This run uses the ASAP7 PDK with modified .lib files. The gates' delay, capacitance and power values were changed, so the results differ from those of the original ASAP7. The other PDK files (.lef, .gds, wire RC) are unchanged.

**src/rtl/pll_reset_sequencer_pkg.sv**
```systemverilog
// -----------------------------------------------------------------------------
// pll_reset_pkg
// Shared definitions for the PLL reset sequencer:
//   - seq_state_e : sequencer FSM states with fixed encodings
//   - STATE_W     : width of the exported state field
//   - default timing constants for the 120 MHz PLL clock
//   - cnt_w()     : width of a counter that must hold values 0..max_val
// Optional feature macro used by the sequencer: PLL_RESET_SEQ_LOSS_COUNTER_EN
// -----------------------------------------------------------------------------
package pll_reset_pkg;

   localparam int STATE_W = 2;

   typedef enum logic [STATE_W-1:0] {
      WAIT_LOCK = 2'd0,
      HOLD      = 2'd1,
      RELEASE   = 2'd2,
      RUN       = 2'd3
   } seq_state_e;

   // 10 us of stable lock at 120 MHz
   localparam int LOCK_HOLD_CYCLES_120MHZ   = 1200;
   localparam int SYNC_STAGES_DEFAULT        = 2;
   localparam int STAGE_GAP_CYCLES_DEFAULT   = 16;
   localparam int LOSS_FILTER_CYCLES_DEFAULT = 4;

   // Never returns less than 1 so degenerate counters stay legal vectors.
   function automatic int cnt_w(input int max_val);
      return (max_val < 2) ? 1 : $clog2(max_val + 1);
   endfunction

endpackage

```
**src/rtl/pll_reset_sequencer_sync_bit.sv**
```systemverilog
// -----------------------------------------------------------------------------
// sync_bit
// Generic single-bit synchroniser: SYNC_STAGES flops in series, cleared to 0
// by an asynchronous active-low reset. Intended for any slow asynchronous
// status flag entering the clk_i domain.
// Ports:
//   clk_i  : destination clock
//   rst_ni : asynchronous active-low reset (clears every stage)
//   d_i    : asynchronous input flag
//   q_o    : synchronised flag, SYNC_STAGES edges of latency
// -----------------------------------------------------------------------------
module sync_bit #(
   parameter int SYNC_STAGES = 2
) (
   input  logic clk_i,
   input  logic rst_ni,
   input  logic d_i,
   output logic q_o
);

   logic [SYNC_STAGES-1:0] sync_q;

   always_ff @(posedge clk_i or negedge rst_ni) begin
      if (!rst_ni) begin
         sync_q <= '0;
      end else begin
         sync_q <= {sync_q[SYNC_STAGES-2:0], d_i};
      end
   end

   assign q_o = sync_q[SYNC_STAGES-1];

endmodule

```
**src/rtl/pll_reset_sequencer.sv**
```systemverilog
// -----------------------------------------------------------------------------
// pll_reset_sequencer
// Holds downstream logic in reset until the PLL lock flag has been stable for
// LOCK_HOLD_CYCLES, then releases NUM_STAGES active-low resets one at a time,
// STAGE_GAP_CYCLES apart (bit 0 first). Once releasing or running, a lock
// dropout lasting LOSS_FILTER_CYCLES re-asserts every reset at once and is
// counted as a lock-loss event.
//
// Optional feature macro: PLL_RESET_SEQ_LOSS_COUNTER_EN
//   defined   : lock_loss_count counts loss events (saturating), loss_clear
//               zeroes it and wins over a simultaneous increment
//   undefined : lock_loss_count is tied to 0 and loss_clear is ignored
//
// Ports:
//   clock           : PLL output clock, the only clock
//   reset_n         : asynchronous active-low reset
//   pll_locked      : PLL lock flag, asynchronous to clock
//   loss_clear      : synchronous pulse, clears lock_loss_count
//   stage_reset_n   : registered active-low staged resets
//   ready           : registered, high in RUN with every stage released
//   state           : registered FSM state (0 WAIT_LOCK, 1 HOLD, 2 RELEASE, 3 RUN)
//   lock_loss_count : saturating count of lock-loss events
// -----------------------------------------------------------------------------
module pll_reset_sequencer
   import pll_reset_pkg::*;
#(
   parameter int SYNC_STAGES        = SYNC_STAGES_DEFAULT,
   parameter int LOCK_HOLD_CYCLES   = LOCK_HOLD_CYCLES_120MHZ,
   parameter int NUM_STAGES         = 3,
   parameter int STAGE_GAP_CYCLES   = STAGE_GAP_CYCLES_DEFAULT,
   parameter int LOSS_FILTER_CYCLES = LOSS_FILTER_CYCLES_DEFAULT,
   parameter int LOSS_CNT_W         = 8
) (
   input  logic                  clock,
   input  logic                  reset_n,
   input  logic                  pll_locked,
   input  logic                  loss_clear,
   output logic [NUM_STAGES-1:0] stage_reset_n,
   output logic                  ready,
   output logic [STATE_W-1:0]    state,
   output logic [LOSS_CNT_W-1:0] lock_loss_count
);

   localparam int HOLD_W = cnt_w(LOCK_HOLD_CYCLES - 1);
   localparam int GAP_W  = cnt_w(STAGE_GAP_CYCLES - 1);
   localparam int IDX_W  = cnt_w(NUM_STAGES - 1);
   localparam int FILT_W = cnt_w(LOSS_FILTER_CYCLES);

   localparam logic [HOLD_W-1:0] HOLD_LAST = HOLD_W'(LOCK_HOLD_CYCLES - 1);
   localparam logic [GAP_W-1:0]  GAP_LAST  = GAP_W'(STAGE_GAP_CYCLES - 1);
   localparam logic [IDX_W-1:0]  IDX_LAST  = IDX_W'(NUM_STAGES - 1);
   localparam logic [FILT_W-1:0] FILT_MAX  = FILT_W'(LOSS_FILTER_CYCLES);

   logic                  locked_s;
   seq_state_e            state_q, state_d;
   logic [HOLD_W-1:0]     hold_q, hold_d;
   logic [GAP_W-1:0]      gap_q, gap_d;
   logic [IDX_W-1:0]      idx_q, idx_d;
   logic [FILT_W-1:0]     filt_q, filt_d;
   logic [NUM_STAGES-1:0] stage_q, stage_d;
   logic                  ready_q, ready_d;
   logic                  loss_evt;

   sync_bit #(
      .SYNC_STAGES (SYNC_STAGES)
   ) u_lock_sync (
      .clk_i  (clock),
      .rst_ni (reset_n),
      .d_i    (pll_locked),
      .q_o    (locked_s)
   );

   always_ff @(posedge clock or negedge reset_n) begin
      if (!reset_n) begin
         state_q <= WAIT_LOCK;
         hold_q  <= '0;
         gap_q   <= '0;
         idx_q   <= '0;
         filt_q  <= '0;
         stage_q <= '0;
         ready_q <= 1'b0;
      end else begin
         state_q <= state_d;
         hold_q  <= hold_d;
         gap_q   <= gap_d;
         idx_q   <= idx_d;
         filt_q  <= filt_d;
         stage_q <= stage_d;
         ready_q <= ready_d;
      end
   end

   always_comb begin
      state_d  = state_q;
      hold_d   = hold_q;
      gap_d    = gap_q;
      idx_d    = idx_q;
      filt_d   = filt_q;
      stage_d  = stage_q;
      ready_d  = ready_q;
      loss_evt = 1'b0;

      case (state_q)
         WAIT_LOCK: begin
            stage_d = '0;
            ready_d = 1'b0;
            filt_d  = '0;
            if (locked_s) begin
               state_d = HOLD;
               hold_d  = '0;
            end
         end

         HOLD: begin
            // A dropout before release only restarts the wait; it is not a loss.
            if (!locked_s) begin
               state_d = WAIT_LOCK;
               hold_d  = '0;
            end else if (hold_q == HOLD_LAST) begin
               state_d = RELEASE;
               stage_d = NUM_STAGES'(1);
               idx_d   = '0;
               gap_d   = '0;
               filt_d  = '0;
            end else begin
               hold_d = hold_q + HOLD_W'(1);
            end
         end

         RELEASE, RUN: begin
            if (filt_q == FILT_MAX) begin
               // Filtered loss: drop every stage together regardless of the
               // current lock sample.
               loss_evt = 1'b1;
               state_d  = WAIT_LOCK;
               stage_d  = '0;
               ready_d  = 1'b0;
               filt_d   = '0;
               hold_d   = '0;
               gap_d    = '0;
               idx_d    = '0;
            end else begin
               filt_d = locked_s ? '0 : (filt_q + FILT_W'(1));
               if (state_q == RELEASE) begin
                  if (idx_q == IDX_LAST) begin
                     state_d = RUN;
                     ready_d = 1'b1;
                  end else if (gap_q == GAP_LAST) begin
                     // Stages release in order, so stage_q is a thermometer
                     // code and the next stage is one more bit shifted in.
                     gap_d   = '0;
                     idx_d   = idx_q + IDX_W'(1);
                     stage_d = (stage_q << 1) | NUM_STAGES'(1);
                  end else begin
                     gap_d = gap_q + GAP_W'(1);
                  end
               end
            end
         end

         default: begin
            state_d = WAIT_LOCK;
            stage_d = '0;
            ready_d = 1'b0;
         end
      endcase
   end

   assign stage_reset_n = stage_q;
   assign ready         = ready_q;
   assign state         = state_q;

`ifdef PLL_RESET_SEQ_LOSS_COUNTER_EN
   logic [LOSS_CNT_W-1:0] loss_cnt_q, loss_cnt_d;

   always_comb begin
      loss_cnt_d = loss_cnt_q;
      if (loss_clear) begin
         loss_cnt_d = '0;
      end else if (loss_evt && (loss_cnt_q != '1)) begin
         loss_cnt_d = loss_cnt_q + LOSS_CNT_W'(1);
      end
   end

   always_ff @(posedge clock or negedge reset_n) begin
      if (!reset_n) begin
         loss_cnt_q <= '0;
      end else begin
         loss_cnt_q <= loss_cnt_d;
      end
   end

   assign lock_loss_count = loss_cnt_q;
`else
   logic unused_loss_inputs;
   assign unused_loss_inputs = loss_clear | loss_evt;
   assign lock_loss_count    = '0;
`endif

endmodule
```
**config.mk**
```make
export PLATFORM = asap7
export DESIGN_NAME = pll_reset_sequencer
export DESIGN_NICKNAME = d
export VERILOG_FILES = /design/src/rtl/pll_reset_sequencer_pkg.sv /design/src/rtl/pll_reset_sequencer_sync_bit.sv /design/src/rtl/pll_reset_sequencer.sv
export SDC_FILE = /design/constraint.sdc
export NUM_CORES = 1
export LEC_CHECK = 0
export ABC_AREA = 0
export ABC_CLOCK_PERIOD_IN_PS = 240
export BC_NLDM_LIB_FILES = /design/modified/asap7sc7p5t_AO_RVT_FF_nldm_211120.lib /design/modified/asap7sc7p5t_INVBUF_RVT_FF_nldm_220122.lib /design/modified/asap7sc7p5t_OA_RVT_FF_nldm_211120.lib /design/modified/asap7sc7p5t_SIMPLE_RVT_FF_nldm_211120.lib /design/modified/asap7sc7p5t_SEQ_RVT_FF_nldm_220123.lib
export BUFFER_PORTS_ARGS = -buffer_cell BUFx2_ASAP7_75t_R
export CORE_UTILIZATION = 40
export CORNER = BC
export DETAILED_ROUTE_END_ITERATION = 7
export HOLD_SLACK_MARGIN = 3.0
export PLACE_DENSITY = 0.66
export SYNTH_ARGS = -nofsm -noshare
export SYNTH_HDL_FRONTEND = slang
export SYNTH_HIERARCHICAL = 1
export SYNTH_MINIMUM_KEEP_SIZE = 0
export SYNTH_SLANG_ARGS = --single-unit
```
**constraint.sdc**
```tcl
# times in ps, capacitances in fF
create_clock -name clock -period 240 [get_ports clock]
set_clock_uncertainty 10 [all_clocks]
set_input_delay 12 -clock clock [delete_from_list [all_inputs] [get_ports clock]]
set_output_delay 12 -clock clock [all_outputs]
set_load 2 [all_outputs]
```
**asap7_excerpts/config.mk**
```make
# Some lines of asap7/config.mk
# The design's config.mk overrides what is set with ?=.
export DONT_USE_CELLS          = *x1p*_ASAP7* *xp*_ASAP7*
export DONT_USE_CELLS          += SDF* ICG*
export IO_PLACER_H             ?= M4
export IO_PLACER_V             ?= M5
export MIN_ROUTING_LAYER       ?= M2
export MIN_CLK_ROUTING_LAYER   ?= M4
export MAX_ROUTING_LAYER       ?= M7
```
**asap7_excerpts/tech.lef**
```lef
# Some lines of asap7/lef/asap7_tech_1x_201209.lef
LAYER M1
  TYPE ROUTING ;
  DIRECTION VERTICAL ;
  PITCH 0.036 ;
  WIDTH 0.018 ;
END M1
LAYER M2
  TYPE ROUTING ;
  DIRECTION HORIZONTAL ;
  WIDTH 0.018 ;
  PITCH 0.045 0.036 ;
END M2
LAYER M3
  TYPE ROUTING ;
  DIRECTION VERTICAL ;
  PITCH 0.036 ;
  WIDTH 0.018 ;
END M3
LAYER M4
  TYPE ROUTING ;
  DIRECTION HORIZONTAL ;
  PITCH 0.048 ;
  WIDTH 0.024 ;
END M4
LAYER M5
  TYPE ROUTING ;
  DIRECTION VERTICAL ;
  PITCH 0.048 ;
  WIDTH 0.024 ;
END M5
LAYER M6
  TYPE ROUTING ;
  DIRECTION HORIZONTAL ;
  PITCH 0.064 ;
  WIDTH 0.032 ;
END M6
LAYER M7
  TYPE ROUTING ;
  DIRECTION VERTICAL ;
  PITCH 0.064 ;
  WIDTH 0.032 ;
  TYPE ROUTING ;
  DIRECTION VERTICAL ;
END M7
# Some lines of asap7/lef/asap7sc7p5t_28_R_1x_220121a.lef
SITE asap7sc7p5t
  CLASS CORE ;
  SIZE 0.054 BY 0.270 ;
END asap7sc7p5t
```
**asap7_excerpts/setRC.tcl**
```tcl
# Some lines of asap7/setRC.tcl
# Resistance in kohm and capacitance in fF, per um of wire. Final timing uses extracted values instead.
set_layer_rc -layer M2 -resistance 4.62311E-02 -capacitance 1.84542E-01
set_layer_rc -layer M3 -resistance 3.63251E-02 -capacitance 1.53955E-01
set_layer_rc -layer M4 -resistance 2.03083E-02 -capacitance 1.89434E-01
set_layer_rc -layer M5 -resistance 1.93005E-02 -capacitance 1.71593E-01
set_layer_rc -layer M6 -resistance 1.18619E-02 -capacitance 1.76146E-01
set_layer_rc -layer M7 -resistance 1.25311E-02 -capacitance 1.47030E-01
set_wire_rc -signal -resistance 3.23151E-02 -capacitance 1.73323E-01
set_wire_rc -clock -resistance 5.13971E-02 -capacitance 1.44549E-01
```
**asap7_excerpts/modified/cells.lib**
```liberty
/* modified .lib (not the original values) */
/* An excerpt, not the whole library; the values are the modified ones that the flow read. It holds,
   for a selection of cell families, the type with the most instances after synthesis of run 1. It
   also covers part of the worst setup path after layout of run 1. Some of that path's arcs have
   their delay table, with only the index points near the path's slews and loads. Where several
   tables fit an arc's edges, the slowest sets its delay; tables that set no delay on this path are
   left out. Further tables are examples, with their first few index points only. All files have the
   units and conditions of the first. Everything else is left out. */
/* /design/modified/asap7sc7p5t_AO_RVT_FF_nldm_211120.lib (modified) */
library (asap7sc7p5t_AO_RVT_FF_nldm_211120) {
  delay_model : table_lookup;
  capacitive_load_unit (1,ff);
  leakage_power_unit : "1pW";
  time_unit : "1ps";
  voltage_unit : "1V";
  nom_voltage : 0.77;
  lu_table_template (delay_template_7x7_x1) {
    variable_1 : input_net_transition;
    variable_2 : total_output_net_capacitance;
  }
  cell (AO21x1_ASAP7_75t_R) {
    area : 0.08748;
    leakage_power () {
      value : 130.404;
    }
    pin (Y) {
      direction : output;
      function : "(A1 * A2) + (B)";
      timing () {
        related_pin : "A2";
        timing_sense : positive_unate;
        timing_type : combinational;
        cell_fall (delay_template_7x7_x1) {
          index_1 ("20, 40");
          index_2 ("0.72, 1.44");
          values ( \
            "14.8673, 16.731", \
            "17.9948, 19.9119" \
          );
        }
      }
    }
    pin (A1) {
      direction : input;
      capacitance : 0.607608;
    }
    pin (A2) {
      direction : input;
      capacitance : 0.62149;
    }
    pin (B) {
      direction : input;
      capacitance : 0.621774;
    }
  }
}
/* /design/modified/asap7sc7p5t_INVBUF_RVT_FF_nldm_220122.lib (modified) */
library (asap7sc7p5t_INVBUF_RVT_FF_nldm_211120) {
  lu_table_template (delay_template_7x7_x1) {
    variable_1 : input_net_transition;
    variable_2 : total_output_net_capacitance;
  }
  power_lut_template (power_template_7x7_x1) {
    variable_1 : input_transition_time;
    variable_2 : total_output_net_capacitance;
  }
  cell (BUFx2_ASAP7_75t_R) {
    area : 0.0729;
    leakage_power () {
      value : 156.561;
    }
    pin (Y) {
      direction : output;
      function : "A";
      timing () {
        related_pin : "A";
        timing_sense : positive_unate;
        timing_type : combinational;
        cell_rise (delay_template_7x7_x1) {
          index_1 ("5, 10, 20");
          index_2 ("1.44, 2.88, 5.76");
          values ( \
            "13.0897, 15.4487, 19.6318", \
            "14.6625, 17.0155, 21.2012", \
            "17.4499, 19.7882, 23.9633" \
          );
        }
      }
    }
    pin (A) {
      direction : input;
      capacitance : 0.634746;
    }
  }
  cell (INVx1_ASAP7_75t_R) {
    area : 0.04374;
    leakage_power () {
      value : 60.34;
    }
    pin (Y) {
      direction : output;
      function : "!A";
      timing () {
        related_pin : "A";
        timing_sense : negative_unate;
        timing_type : combinational;
        cell_rise (delay_template_7x7_x1) {
          index_1 ("5, 10, 20");
          index_2 ("0.72, 1.44");
          values ( \
            "4.58177, 6.32393", \
            "5.88563, 7.80744", \
            "7.73084, 10.2836" \
          );
        }
      }
      internal_power () {
        related_pin : "A";
        rise_power (power_template_7x7_x1) {
          index_1 ("5, 10");
          index_2 ("0.72, 1.44");
          values ( \
            "0.223243, 0.22992", \
            "0.214945, 0.218963" \
          );
        }
      }
    }
    pin (A) {
      direction : input;
      capacitance : 0.533298;
    }
  }
}
/* /design/modified/asap7sc7p5t_OA_RVT_FF_nldm_211120.lib (modified) */
library (asap7sc7p5t_OA_RVT_FF_nldm_211120) {
  lu_table_template (delay_template_7x7_x1) {
    variable_1 : input_net_transition;
    variable_2 : total_output_net_capacitance;
  }
  power_lut_template (power_template_7x7_x1) {
    variable_1 : input_transition_time;
    variable_2 : total_output_net_capacitance;
  }
  cell (OA211x2_ASAP7_75t_R) {
    area : 0.11664;
    pin (Y) {
      direction : output;
      function : "(A1 * B * C) + (A2 * B * C)";
      timing () {
        related_pin : "A1";
        timing_sense : positive_unate;
        timing_type : combinational;
        cell_fall (delay_template_7x7_x1) {
          index_1 ("20, 40");
          index_2 ("5.76, 11.52");
          values ( \
            "39.7456, 49.0735", \
            "44.809, 54.1555" \
          );
        }
      }
      timing () {
        related_pin : "C";
        timing_sense : positive_unate;
        timing_type : combinational;
        when : "(A1 * A2 * B)";
        cell_fall (delay_template_7x7_x1) {
          index_1 ("5, 10");
          index_2 ("1.44, 2.88");
          values ( \
            "32.8439, 36.3582", \
            "34.6914, 38.2218" \
          );
        }
      }
    }
    pin (A1) {
      direction : input;
      capacitance : 0.530343;
    }
    pin (A2) {
      direction : input;
      capacitance : 0.559011;
    }
    pin (B) {
      direction : input;
      capacitance : 0.428277;
    }
    pin (C) {
      direction : input;
      capacitance : 0.438316;
    }
  }
  cell (OAI21x1_ASAP7_75t_R) {
    area : 0.11664;
    leakage_power () {
      value : 139.193;
    }
    pin (Y) {
      direction : output;
      function : "(!A1 * !A2) + (!B)";
      internal_power () {
        related_pin : "B";
        when : "(!A1 * A2)";
        rise_power (power_template_7x7_x1) {
          index_1 ("5, 10");
          index_2 ("0.72, 1.44");
          values ( \
            "0.479714, 0.48899", \
            "0.468601, 0.474198" \
          );
        }
      }
    }
    pin (A1) {
      direction : input;
      capacitance : 1.21443;
    }
    pin (A2) {
      direction : input;
      capacitance : 1.05734;
    }
    pin (B) {
      direction : input;
      capacitance : 1.35131;
    }
  }
}
/* /design/modified/asap7sc7p5t_SIMPLE_RVT_FF_nldm_211120.lib (modified) */
library (asap7sc7p5t_SIMPLE_RVT_FF_nldm_250407) {
  lu_table_template (delay_template_7x7) {
    variable_1 : input_net_transition;
    variable_2 : total_output_net_capacitance;
  }
  cell (AND3x1_ASAP7_75t_R) {
    area : 0.08748;
    cell_leakage_power : 68.3512;
    leakage_power () {
      value : 68.3512;
    }
    pin (Y) {
      direction : output;
      function : "(A * B * C)";
      timing () {
        related_pin : "A";
        timing_sense : positive_unate;
        timing_type : combinational;
        cell_rise (delay_template_7x7) {
          index_1 ("5, 10");
          index_2 ("0.72, 1.44, 2.88");
          values ( \
            "13.1482, 15.2851, 18.934", \
            "14.1964, 16.3214, 19.9647" \
          );
        }
      }
    }
    pin (A) {
      direction : input;
      capacitance : 0.483458;
    }
    pin (B) {
      direction : input;
      capacitance : 0.453211;
    }
    pin (C) {
      direction : input;
      capacitance : 0.477609;
    }
  }
  cell (NAND2x1_ASAP7_75t_R) {
    area : 0.08748;
    cell_leakage_power : 70.8321;
    leakage_power () {
      value : 70.8321;
    }
    pin (Y) {
      direction : output;
      function : "(!A) + (!B)";
      timing () {
        related_pin : "A";
        timing_sense : negative_unate;
        timing_type : combinational;
        cell_rise (delay_template_7x7) {
          index_1 ("5, 10, 20");
          index_2 ("0.72, 1.44");
          values ( \
            "7.83249, 9.85477", \
            "9.48792, 11.5223", \
            "12.4172, 14.8378" \
          );
        }
      }
    }
    pin (A) {
      direction : input;
      capacitance : 1.15451;
    }
    pin (B) {
      direction : input;
      capacitance : 1.15619;
    }
  }
  cell (NOR2x1_ASAP7_75t_R) {
    area : 0.08748;
    cell_leakage_power : 55.5062;
    leakage_power () {
      value : 55.5062;
    }
    pin (Y) {
      direction : output;
      function : "(!A * !B)";
      timing () {
        related_pin : "A";
        timing_sense : negative_unate;
        timing_type : combinational;
        cell_rise (delay_template_7x7) {
          index_1 ("5, 10, 20");
          index_2 ("0.72, 1.44");
          values ( \
            "10.5026, 13.4267", \
            "12.3891, 15.4065", \
            "14.8195, 18.4171" \
          );
        }
      }
    }
    pin (A) {
      direction : input;
      capacitance : 0.926024;
    }
    pin (B) {
      direction : input;
      capacitance : 0.938561;
    }
  }
  cell (OR3x1_ASAP7_75t_R) {
    area : 0.08748;
    cell_leakage_power : 107.026;
    leakage_power () {
      value : 107.026;
    }
    pin (Y) {
      direction : output;
      function : "(A) + (B) + (C)";
    }
    pin (A) {
      direction : input;
      capacitance : 0.496808;
    }
    pin (B) {
      direction : input;
      capacitance : 0.466022;
    }
    pin (C) {
      direction : input;
      capacitance : 0.491164;
    }
  }
  cell (OR4x1_ASAP7_75t_R) {
    area : 0.10206;
    pin (Y) {
      direction : output;
      function : "(A) + (B) + (C) + (D)";
      timing () {
        related_pin : "B";
        timing_sense : positive_unate;
        timing_type : combinational;
        cell_fall (delay_template_7x7) {
          index_1 ("20, 40, 80");
          index_2 ("0.72, 1.44, 2.88");
          values ( \
            "39.971, 44.2448, 51.2526", \
            "45.7074, 50.1474, 57.2613", \
            "54.7654, 59.2956, 66.5872" \
          );
        }
      }
    }
    pin (A) {
      direction : input;
      capacitance : 0.499267;
    }
    pin (B) {
      direction : input;
      capacitance : 0.46637;
    }
    pin (C) {
      direction : input;
      capacitance : 0.465374;
    }
    pin (D) {
      direction : input;
      capacitance : 0.479137;
    }
  }
  cell (OR5x1_ASAP7_75t_R) {
    area : 0.11664;
    pin (Y) {
      direction : output;
      function : "(A) + (B) + (C) + (D) + (E)";
      timing () {
        related_pin : "C";
        timing_sense : positive_unate;
        timing_type : combinational;
        cell_fall (delay_template_7x7) {
          index_1 ("10, 20, 40");
          index_2 ("1.44, 2.88");
          values ( \
            "50.448, 58.124", \
            "53.1179, 60.7904", \
            "58.0659, 65.7933" \
          );
        }
      }
    }
    pin (A) {
      direction : input;
      capacitance : 0.431178;
    }
    pin (B) {
      direction : input;
      capacitance : 0.397083;
    }
    pin (C) {
      direction : input;
      capacitance : 0.39556;
    }
    pin (D) {
      direction : input;
      capacitance : 0.395869;
    }
    pin (E) {
      direction : input;
      capacitance : 0.426853;
    }
  }
  cell (TIEHIx1_ASAP7_75t_R) {
    area : 0.04374;
    cell_leakage_power : 1.11565;
    leakage_power () {
      value : 1.11565;
    }
    pin (H) {
      direction : output;
      function : "1";
    }
  }
  cell (XNOR2x2_ASAP7_75t_R) {
    area : 0.16038;
    cell_leakage_power : 277.857;
    leakage_power () {
      value : 277.857;
    }
    pin (Y) {
      direction : output;
      function : "(A * B) + (!A * !B)";
      timing () {
        related_pin : "A";
        timing_sense : non_unate;
        timing_type : combinational;
        cell_rise (delay_template_7x7) {
          index_1 ("5, 10, 20");
          index_2 ("1.44, 2.88");
          values ( \
            "18.4544, 20.4724", \
            "19.4827, 21.5055", \
            "21.2825, 23.3027" \
          );
        }
      }
    }
    pin (A) {
      direction : input;
      capacitance : 0.898259;
    }
    pin (B) {
      direction : input;
      capacitance : 0.841902;
    }
  }
}
/* /design/modified/asap7sc7p5t_SEQ_RVT_FF_nldm_220123.lib (modified) */
library (asap7sc7p5t_SEQ_RVT_FF_nldm_220123) {
  lu_table_template (delay_template_7x7) {
    variable_1 : input_net_transition;
    variable_2 : total_output_net_capacitance;
  }
  power_lut_template (passive_power_template_7x1) {
    variable_1 : input_transition_time;
  }
  cell (DFFASRHQNx1_ASAP7_75t_R) {
    area : 0.37908;
    leakage_power () {
      value : 230.712;
    }
    pin (QN) {
      direction : output;
      function : "IQN";
      timing () {
        related_pin : "CLK";
        timing_sense : non_unate;
        timing_type : rising_edge;
        cell_fall (delay_template_7x7) {
          index_1 ("20, 40, 80");
          index_2 ("0.72, 1.44, 2.88");
          values ( \
            "40.8568, 44.7739, 51.0991", \
            "45.0069, 48.9207, 55.2367", \
            "50.5199, 54.4289, 60.7485" \
          );
        }
      }
    }
    pin (CLK) {
      direction : input;
      capacitance : 0.52831;
      internal_power () {
        when : "(!D * !RESETN * !SETN * !QN)";
        rise_power (passive_power_template_7x1) {
          index_1 ("5, 10");
          values ( \
            "0.451575, 0.445041" \
          );
        }
      }
    }
    pin (D) {
      direction : input;
      capacitance : 0.6546;
    }
    pin (RESETN) {
      direction : input;
      capacitance : 0.843054;
    }
    pin (SETN) {
      direction : input;
      capacitance : 1.22268;
    }
    ff (IQN,IQNN) {
      clear : "!SETN";
      clocked_on : "CLK";
      next_state : "!D";
      preset : "!RESETN";
    }
  }
}
```
(results with the modified .lib)
======== The excerpt's cells in the synthesized netlist of run 1 ========
instances and area
  library cell                   count  total area (um2)
  DFFASRHQNx1                    28     10.614
  INVx1                          24     1.050
  AND3x1                         11     0.962
  AO21x1                         11     0.962
  BUFx2                          11     0.802
  OAI21x1                        10     1.166
  NAND2x1                        8      0.700
  OR3x1                          8      0.700
  OA211x2                        6      0.700
  NOR2x1                         6      0.525
  OR5x1                          4      0.467
  OR4x1                          4      0.408
  TIEHIx1                        2      0.087
  XNOR2x2                        1      0.160
  types not in the excerpt (17)  42     4.797
  all cells                      176    24.101

======== Worst setup path after layout of run 1, arc by arc ========
Extracted parasitics: loads include the wires, and delays are computed at the effective capacitance, not at the whole load.
launch
  path type ............................... flip-flop to flip-flop
  launch clock arrival .................... 40.3 ps
arcs
  library cell  pins       transitions   wire delay to the input (ps)  slew at the input (ps)  load (fF)  arc delay (ps)  arrival at the output (ps)
  DFFASRHQNx1   CLK to QN  rise to fall  0.0                           37.1                    1.92       50.3            90.7
  OR4x1         B to Y     fall to fall  0.2                           22.2                    1.39       44.5            135.4
  OR5x1         C to Y     fall to fall  0.2                           20.2                    2.64       59.5            195.0
  OA211x2       A1 to Y    fall to fall  0.2                           32.7                    6.51       43.7            239.0
  AO21x1        A2 to Y    fall to fall  1.0                           29.9                    0.52       15.9            255.9
  OA211x2       C to Y     fall to fall  0.1                           5.6                     0.80       31.5            287.4
end of the path
  arrival ................................. 287.5 ps
  required time ........................... 271.2 ps
  slack ................................... -16.3 ps

(results with the modified .lib)
==> flow_metrics.py, run 1 <==
metrics = {
    "cts": {
        "clockRootBuffer": "BUFx2",
        "cts_tree": "done",
        "clock-sinks": 28,
        "cts_buffers": 3,
        "clk_path_buf_depth": 2,
        "clock_latency_ps": 40,
        "htree_levels": 1,
        "cts.clk_slew.worst_paths_ps": 37,
    },
    "sta": {
        "hold_viol_final": 0,
        "tightest_slew_ps": 99.09,
        "finalSetupViolCount": 15,
        "max_freq_ghz": 3.902,
        "maxSlewHeadroom": 0.6904,
        "setup_slack_ps": -16.26,
        "setup_tns_ps": -128.3,
        "finalCritPeriodShare": 1.068,
        "period_minus_slack_ps": 256.3,
        "drv_slew": 0,
        "rsz0062_at_grt": "true",
    },
    "critical_path": {
        "crit_top_cell": "OA211x2",
        "arrival_ps": 288,
        "crit_chain": "OR4x1 > OR5x1 > OA211x2 > AO21x1 > OA211x2",
        "path_class": "flop to flop",
        "timing.rr.end": "hold_q[2]",
        "required_ps": 271,
        "path_max_fanout": 5,
        "rrSetupSlack_ps": -16,
        "r2r-start": "hold_q[1]",
        "critPathSlowestCell": "OR5x1",
        "worstSetupStartpoint": "hold_q[1]",
        "cp-end-kind": "flop",
        "cp_slowest_stage_delay_ps": 59,
        "start_kind": "flop",
        "r2r_cells": 5,
    },
    "routing": {
        "first_pass_iters": 4,
        "final_antenna_net_count": 0,
        "num_vias": 1838,
        "drt_iter0_drc": 44,
        "wl_per_cell_um": 1.416,
        "finalWirelength_um": 432,
        "drc_errors": 0,
        "via_per_inst": 6.026,
    },
    "place": {
        "port_buffers": 8,
        "dpl_cell_area_um2": 28.56,
        "gp_congestion": 0.5126,
        "dp_slack_ps": -15.74,
        "dp_hpwl_um": 303.9,
        "place_inst": 281,
    },
    "hold_path": {
        "min_path_type": "input pin to asynchronous set/reset pin",
    },
    "die": {
        "start_util": 0.4128,
        "die_x_um": 9.762,
        "coreArea_um2": 58.38,
        "fp-row-count": 28,
        "die_area_um2": 95.30,
        "io_pins": 18,
        "dieHeight_um": 9.762,
    },
    "synth": {
        "yosys_most_used_dff": "DFFASRHQNx1",
        "avgSynthCellArea_um2": 0.1369,
        "synth_cell_type_count": 31,
        "synthCells": 176,
        "synth-seq-cells": 28,
        "yosysSeqAreaShare": 0.4404,
        "synth_area_um2": 24.10,
        "ys_warn_count": 33,
        "async_flop_share": 1.000,
    },
    "layout": {
        "fin_area_um2": 30.76,
        "nNetsFinal": 254,
        "regArea_um2": 10.61,
        "fillerInstances": 317,
        "area.growth.synth_to_final_pct": 27.65,
        "drive_gt1_frac": 0.3494,
        "multi_input_area_um2": 11.37,
        "final_cells": 305,
        "num_antenna_cells": 0,
    },
    "global_routing": {
        "grt.overflow.total": 0,
        "first_global_vias": 1709,
        "grt_usage": 0.05892,
        "grt_max_degree": 29,
        "grt_pass1_wl_um": 745,
    },
    "power": {
        "ir_drop_mv": 7.163,
        "power_density_nw_per_um2": 28460,
        "leakage_nw": 24.30,
        "power_mw": 0.8756,
    },
    "status": {
        "violations": "setup timing",
        "status": "complete, but fails checks",
    },
    "job": {
        "maxCapViolCount": 0,
    },
}
## layout by cell type (no fill, tap or decap), types with 2 or more instances in the layout
cell type,instances
AND2x2,10
AND3x1,11
AO21x1,11
AO221x1,3
AOI21x1,2
AOI22x1,2
BUFx2,18
BUFx3,33
DFFASRHQNx1,28
INVx1,24
INVx3,2
NAND2x1,8
NOR2x1,6
OA211x2,7
OA21x2,6
OA22x2,3
OAI21x1,10
OAI22x1,2
OR2x2,2
OR3x1,8
OR3x4,2
OR4x1,4
OR5x1,4
TIEHIx1,28
TIELOx1,8
## synth_stat cells (3+ instances only)
cell type,instances,area share
DFFASRHQNx1,28,0.44
INVx1,24,0.044
AND3x1,11,0.040
AO21x1,11,0.040
BUFx2,11,0.033
AND2x2,10,0.036
OAI21x1,10,0.048
NAND2x1,8,0.029
OR3x1,8,0.029
NOR2x1,6,0.022
OA211x2,6,0.029
OA21x2,6,0.025
OR4x1,4,0.017
OR5x1,4,0.019
AO221x1,3,0.018
OA22x2,3,0.018
## state kept, by name, summed over array words and instances (netlist names)
signal,count
hold_q,11
gap_q,4
filt_q,3
stage_reset_n,3
idx_q,2
state,2
u_lock_sync/sync_q,2
ready,1
## timing repair
item | 4_1_cts | 5_1_grt
hold buffers | 7 | 0
pin swaps | 17 | 19
gates cloned | 1 | 0
gates resized for setup | 1 | 0
setup endpoints to repair | 16 | 21
hold endpoints to repair | 29 | 0
setup buffers | 9 | 5
## where the power goes
| group | switching (mW) | internal [mW] |
|---|---|---|
| logic | 0.229 | 0.265 |
| registers | 0.0356 | 0.240 |
| clock network | 0.0549 | 0.0516 |
| total | 0.319 | 0.556 |
## per-layer routing
metal  vias up  GRT usage  wire length, um
M2        1021     0.1398              174
M1         708          -                -
M7           -          0                0
M4          14    0.01434               35
M6           0          0                0
M5           0    0.01275                8
M3          95     0.1188              213
## worst max-delay path: cells and delay by family (launching register included)
family,cells,cell delay (ps)
AO/OA/AOI/OAI,3,91
flip-flops,1,50
AND/OR/NAND/NOR,2,104
## area by class of cell
cell class,count,area share
Multi-Input combinational cell,107,0.3697
Tap cell,56,0.05308
Clock buffer,4,0.01280
Tie cell,36,0.05118
Timing Repair Buffer,48,0.1294
Sequential cell,28,0.3450
Inverter,26,0.03886
## worst max path at each step
stage	endpoint	slack (ps)	cells past startpoint
global route	hold_q[10]	-21	6
global placement	hold_q[2]	-14	5
CTS	hold_q[2]	-17	5
floorplan	hold_q[2]	-32	6
finish	hold_q[2]	-16	5
detailed placement	hold_q[2]	-16	5
## cells by family after synthesis
group                     synth area share
DFF                                 0.4404
other                             0.005445
xor gates and xnor gates           0.01331
AOI/OAI and AO/OA                   0.2129
and+or+nand+nor                     0.2353
buffers and inverters              0.09256
## stage by stage
stage	hold slack (ps)	util
final	4.733	0.5270
after global routing	4.930	0.5270
after CTS	5.666	0.5210
after detailed placement	3.397	0.4893
after global placement	3.364	0.4893
after floorplan	-14.90	-
Power figures use the tool's default switching activity.
==> run 2, diff against run 1 <==
Settings changed: CTS_BUF_LIST set to BUFx2_ASAP7_75t_R.
(results with the modified .lib)
==> run 2 against run 1 <==
  * The run still ends with setup timing unresolved
  * Hold slack got worse by 0.16 ps
  * Critical endpoint is now hold_q[10]
  * Largest power group unchanged
  * Sequential power barely moved
  * Non-clock buffer count rose by 1
  * Sequential cell count did not move
  * Global-route usage barely moved
  * Die area did not move
  * Clock power fell by 23%
  * Sequential share of layout area barely moved
  * Critical path depth rose by 1
  * Worst setup slack got worse by 0.43 ps
  * First-iteration DRC count rose by 23%
  * Routed wire length rose by 0.46%
==> flow_metrics.py, run 2 (synthesis results as in run 1) <==
metrics = {
    "status": {
        "status": "complete, but fails checks",
        "violations": "setup timing",
    },
    "job": {
        "maxCapViolCount": 0,
    },
    "die": {
        "io_pins": 18,
        "die_x_um": 9.762,
        "die_area_um2": 95.30,
        "start_util": 0.4128,
        "coreArea_um2": 58.38,
        "fp-row-count": 28,
        "dieHeight_um": 9.762,
    },
    "place": {
        "gp_congestion": 0.5126,
        "dp_slack_ps": -15.74,
        "dp_hpwl_um": 303.9,
        "port_buffers": 8,
    },
    "routing": {
        "dr_wl_m4_um": 37,
        "top_layer": "M5",
        "wl_per_cell_um": 1.418,
        "drc_errors": 0,
        "num_vias": 1852,
        "via_per_inst": 6.052,
        "first_pass_iters": 4,
        "finalWirelength_um": 434,
        "drt_iter0_drc": 54,
        "wl_m3_um": 215,
        "wl_m2_um": 170,
        "final_antenna_net_count": 0,
    },
    "layout": {
        "area.growth.synth_to_final_pct": 27.52,
        "fillerInstances": 317,
        "largest_register_ffs": 11,
        "drive_gt1_frac": 0.3520,
        "regArea_um2": 10.61,
        "final_cell_mix": "BUFx3, DFFASRHQNx1, TIEHIx1",
        "final_common_cell": "BUFx3",
        "utilization": 0.5265,
        "nNetsFinal": 255,
        "multi_input_area_um2": 11.37,
        "num_antenna_cells": 0,
        "reg.largest.list": "hold_q (11), gap_q (4)",
        "regMostFlops": "hold_q",
    },
    "critical_path": {
        "critical-path-top-delay-family": "simple AND/OR/NAND/NOR gates",
        "crit_buf_inv": 1,
        "rrSetupSlack_ps": -17,
        "start_kind": "flop",
        "r2r_cells": 6,
        "arrival_ps": 274,
        "required_ps": 257,
        "path_max_fanout": 2,
        "cp_slowest_stage_delay_ps": 52,
        "r2r-start": "hold_q[3]",
        "crit_chain": "BUFx3 > OR5x1 > OR3x1 > OR3x1 > NOR3x1 > OA21x2",
        "timing.rr.end": "hold_q[10]",
        "path_class": "flop to flop",
        "crit_top_cell": "OR3x1",
        "critPathSlowestCell": "OR5x1",
        "cp-end-kind": "flop",
    },
    "sta": {
        "setup_tns_ps": -141.9,
        "finalSetupViolCount": 19,
        "finalCritPeriodShare": 1.070,
        "holdWs_ps": 4.568,
        "max_freq_ghz": 3.896,
        "period_minus_slack_ps": 256.7,
        "maxSlewHeadroom": 0.6909,
        "hold_viol_final": 0,
        "drv_slew": 0,
        "setup_slack_ps": -16.69,
        "tightest_slew_ps": 98.91,
        "rsz0062_at_grt": "true",
    },
    "cts": {
        "cts.clk_slew.worst_paths_ps": 37,
        "cts_buffers": 3,
        "clk_path_buf_depth": 2,
        "clockRootBuffer": "BUFx2",
        "htree_levels": 1,
        "cts_tree": "done",
        "clock-sinks": 28,
        "clock_latency_ps": 40,
    },
    "hold_path": {
        "min_path_type": "input pin to asynchronous set/reset pin",
    },
    "global_routing": {
        "grt_usage": 0.05922,
        "grt_max_degree": 29,
        "grt_pass1_wl_um": 745,
        "grt.overflow.total": 0,
        "first_global_vias": 1706,
    },
    "power": {
        "power_density_nw_per_um2": 27680,
        "leakage_nw": 24.37,
        "ir_drop_mv": 6.909,
    },
}
==> run 2: cell count changes in the layout (fill, tap and decap cells not counted) <==
cell / delta
INVx2: +1
BUFx8: -1
BUFx3: +1
==> run 2: final cells by class <==
type | instances | area share
clock buffer | 3 | 0.007116
clock inverter | 1 | 0.001898
inverter | 26 | 0.03890
multi-input combinational | 107 | 0.3700
sequential | 28 | 0.3454
tap | 56 | 0.05313
tie | 36 | 0.05123
timing repair buffer | 49 | 0.1324
==> run 2: worst max path at each step <==
stage,start,to,slack (ps),cells after the start
after detailed placement,hold_q[0],hold_q[2],-16,5
after global placement,hold_q[0],hold_q[2],-14,5
after CTS,hold_q[1],hold_q[7],-17,5
after floorplan,hold_q[0],hold_q[2],-32,6
after global routing,hold_q[3],hold_q[10],-22,6
final,hold_q[3],hold_q[10],-17,6
==> run 2: worst register-to-register path, stage delays in order (launching register included) <==
cell and delay, ps:
DFFASRHQNx1 48, BUFx3 17, OR5x1 52, OR3x1 39, OR3x1 39, NOR3x1 15, OA21x2 22
==> run 2: timing repair <==
item,CTS,global route
hold buffers,7,0
pin swaps,19,18
cloned,1,0
gates resized for setup,1,0
setup buffers,9,6
endpoints found under the setup margin,16,21
hold endpoints to repair,29,0
==> run 2: stage by stage <==
step           total power [mW]  cell area (um2)  std cells
6_report                 0.8508            30.73        306
2_1_floorplan            0.6286            25.54        209
4_1_cts                  0.8402            30.30        301
3_3_place_gp             0.7145            28.56        281
5_1_grt                  0.8806            30.73        306
3_5_place_dp             0.7142            28.56        281
==> run 2: routing by layer <==
layer / up-vias / global-route usage
M1: 710 / -
M2: 1027 / 0.1383
M3: 101 / 0.1194
M4: 14 / 0.01434
M5: 0 / 0.01539
M6: 0 / 0
M7: - / 0
==> run 2: report_power, final <==
| part | internal [mW] | switching [mW] | total (mW) | leakage (nW) |
|---|---|---|---|---|
| logic | 0.265 | 0.229 | 0.494 | 20.5 |
| clock network | 0.0269 | 0.0547 | 0.0816 | 0.295 |
| registers | 0.240 | 0.0359 | 0.276 | 3.56 |
| total | 0.531 | 0.319 | 0.851 | 24.4 |
==> run 3, diff against run 2 <==
Settings changed: ABC_AREA 0 to 1, CTS_CLUSTER_SIZE set to 25, PLACE_DENSITY 0.66 to 0.65.
(results with the modified .lib)
==> run 3 against run 2 <==
  * The flow now finishes without violations
  * Combinational power is 19% lower
  * First-iteration DRC count is 48% lower
  * Critical path depth is 2 higher
  * Sequential share of layout area is 1.5 points higher
  * Largest cell class unchanged
  * Routed wire length is 7.4% lower
  * Register-to-register slack better by 56 ps
  * Die area is 6.0% higher
==> flow_metrics.py, run 3 <==
metrics = {
    "status": {
        "status": "finished clean",
    },
    "global_routing": {
        "grt.overflow.total": 0,
        "first_global_vias": 1647,
        "grt_max_degree": 29,
        "grt_usage": 0.05181,
        "grt_pass1_wl_um": 685,
    },
    "die": {
        "dieHeight_um": 10.05,
        "die_area_um2": 101.0,
        "start_util": 0.4145,
        "coreArea_um2": 62.58,
        "fp-row-count": 29,
        "die_x_um": 10.05,
        "io_pins": 18,
    },
    "power": {
        "power_density_nw_per_um2": 25760,
        "leakage_nw": 18.84,
        "ir_drop_mv": 6.715,
    },
    "synth": {
        "synth.most_common_cell": "INVx1",
        "synthCells": 206,
        "synth_area_um2": 25.94,
        "yosys_most_used_dff": "DFFASRHQNx1",
        "ys_top_cells_by_count": "INVx1, DFFASRHQNx1, AND2x2",
        "synth_top_area_cell": "DFFASRHQNx1",
        "ys_warn_count": 33,
        "avgSynthCellArea_um2": 0.1259,
        "netlist_top_cells_area": "DFFASRHQNx1, AND2x2, AND3x1",
        "synth_top_area_frac": 0.4092,
        "synth_cell_type_count": 28,
        "async_flop_share": 1.000,
        "yosysSeqAreaShare": 0.4092,
        "synth-seq-cells": 28,
    },
    "cts": {
        "htree_levels": 1,
        "clock-sinks": 28,
        "clk_path_buf_depth": 2,
        "cts_buffers": 3,
        "cts_tree": "done",
        "cts.clk_slew.worst_paths_ps": 37,
        "cts_resized": 0,
        "clock_latency_ps": 41,
        "clockRootBuffer": "BUFx2",
    },
    "routing": {
        "via_per_inst": 5.521,
        "drc_errors": 0,
        "final_antenna_net_count": 0,
        "drt_iter0_drc": 28,
        "num_vias": 1684,
        "first_pass_iters": 2,
        "finalWirelength_um": 402,
        "wl_per_cell_um": 1.318,
    },
    "sta": {
        "finalCritPeriodShare": 0.8356,
        "setup_tns_ps": 0,
        "drv_slew": 0,
        "max_freq_ghz": 4.987,
        "hold_viol_final": 0,
        "finalSetupViolCount": 0,
        "period_minus_slack_ps": 200.5,
        "rsz0062_at_grt": "false",
        "tightest_slew_ps": 101.1,
        "maxSlewHeadroom": 0.6839,
    },
    "layout": {
        "final_common_cell": "INVx1",
        "final_cell_mix": "INVx1, DFFASRHQNx1, TIEHIx1",
        "num_antenna_cells": 0,
        "largest_register_ffs": 11,
        "fillerInstances": 350,
        "drive_gt1_frac": 0.2510,
        "reg.largest.list": "hold_q (11), gap_q (4)",
        "regMostFlops": "hold_q",
        "area.growth.synth_to_final_pct": 13.66,
        "fin_area_um2": 29.48,
        "regArea_um2": 10.61,
        "multi_input_area_um2": 12.01,
        "nNetsFinal": 252,
    },
    "critical_path": {
        "required_ps": 263,
        "r2r-start": "state[1]",
        "timing.rr.end": "gap_q[1]",
        "rrSetupSlack_ps": 39,
        "path_max_fanout": 9,
        "path_class": "flop to flop",
        "start_kind": "flop",
        "r2r_cells": 8,
        "arrival_ps": 223,
        "cp-end-kind": "flop",
    },
    "place": {
        "dpl_cell_area_um2": 28.69,
        "gp_congestion": 0.5134,
        "port_buffers": 8,
        "dp_hpwl_um": 300.1,
    },
    "hold_path": {
        "min_path_type": "input pin to asynchronous set/reset pin",
    },
    "job": {
        "maxCapViolCount": 0,
    },
}
[run 3: changes by cell type after synthesis, moves of 6 or more]
cell,previous run,this run
OA211x2,6,0
AND3x1,11,20
AND2x2,10,21
OAI21x1,10,3
AO21x1,11,17
OR3x1,8,0
AND4x1,0,6
INVx1,24,40
AOI21x1,2,14
[run 3: where the power goes]
part / switching (mW) / internal [mW] / leakage, nW / total [mW]
Combinational: 0.210 / 0.190 / 15.0 / 0.400
Clock: 0.0557 / 0.0269 / 0.295 / 0.0826
Sequential: 0.0329 / 0.244 / 3.59 / 0.277
Total: 0.299 / 0.461 / 18.8 / 0.759
[run 3: cells by family after synthesis]
group                     share of synthesized area
xor gates and xnor gates                    0.02473
buffers and inverters                        0.1225
other                                      0.005059
and+or+nand+nor                              0.2338
DFF                                          0.4092
AOI/OAI and AO/OA                            0.2046
[run 3: critical path, stage by stage (launching register included)]
cell and delay, ps:
DFFASRHQNx1 67, INVx4 11, OAI21x1 24, INVx2 22, AOI21x1 10, AND3x1 17, AND2x2 15, INVx1 4
AND2x2 11
[run 3: per-layer routing]
layer,wire length (um),vias to the layer above,track usage,share of wire
M1,-,692,-,-
M2,166,947,0.1119,0.41
M3,206,34,0.1100,0.51
M4,21,11,0.01673,0.052
M5,8,0,0.01191,0.020
M6,0,0,0,0
M7,0,-,0,0
[run 3: metrics by stage]
step                        util  total power [mW]  hold WS (ps)  worst slack (ps)  cells
after floorplan                -            0.6433        -14.90             53.35    239
after global placement    0.4585            0.6795         3.449             41.70    294
after detailed placement  0.4585            0.6819         3.551             40.65    294
after CTS                 0.4711            0.7652         5.618             38.84    305
after global routing      0.4711            0.7892         5.038             30.77    305
final                     0.4711            0.7595         5.169             39.46    305
[run 3: how the worst max path moves through the flow]
stage,from,to,slack (ps)
final,state[1],gap_q[1],39
after global routing,state[1],gap_q[1],31
after CTS,state[1],gap_q[1],39
after detailed placement,state[1],gap_q[1],41
after global placement,state[1],gap_q[1],42
after floorplan,state[1],gap_q[1],53
[run 3: cell type report]
class	count	share of cell area
Inverter	47	0.07517
Clock inverter	1	0.001978
Multi-Input combinational cell	117	0.4075
Sequential cell	28	0.3600
Clock buffer	3	0.007418
Tie cell	36	0.05341
Tap cell	58	0.05737
Timing Repair Buffer	15	0.03709
[run 3: repair_timing]
item | 4_1_cts | 5_1_grt
hold buffers | 7 | 0
setup buffers | 0 | 0
endpoints found under the hold margin | 29 | 0
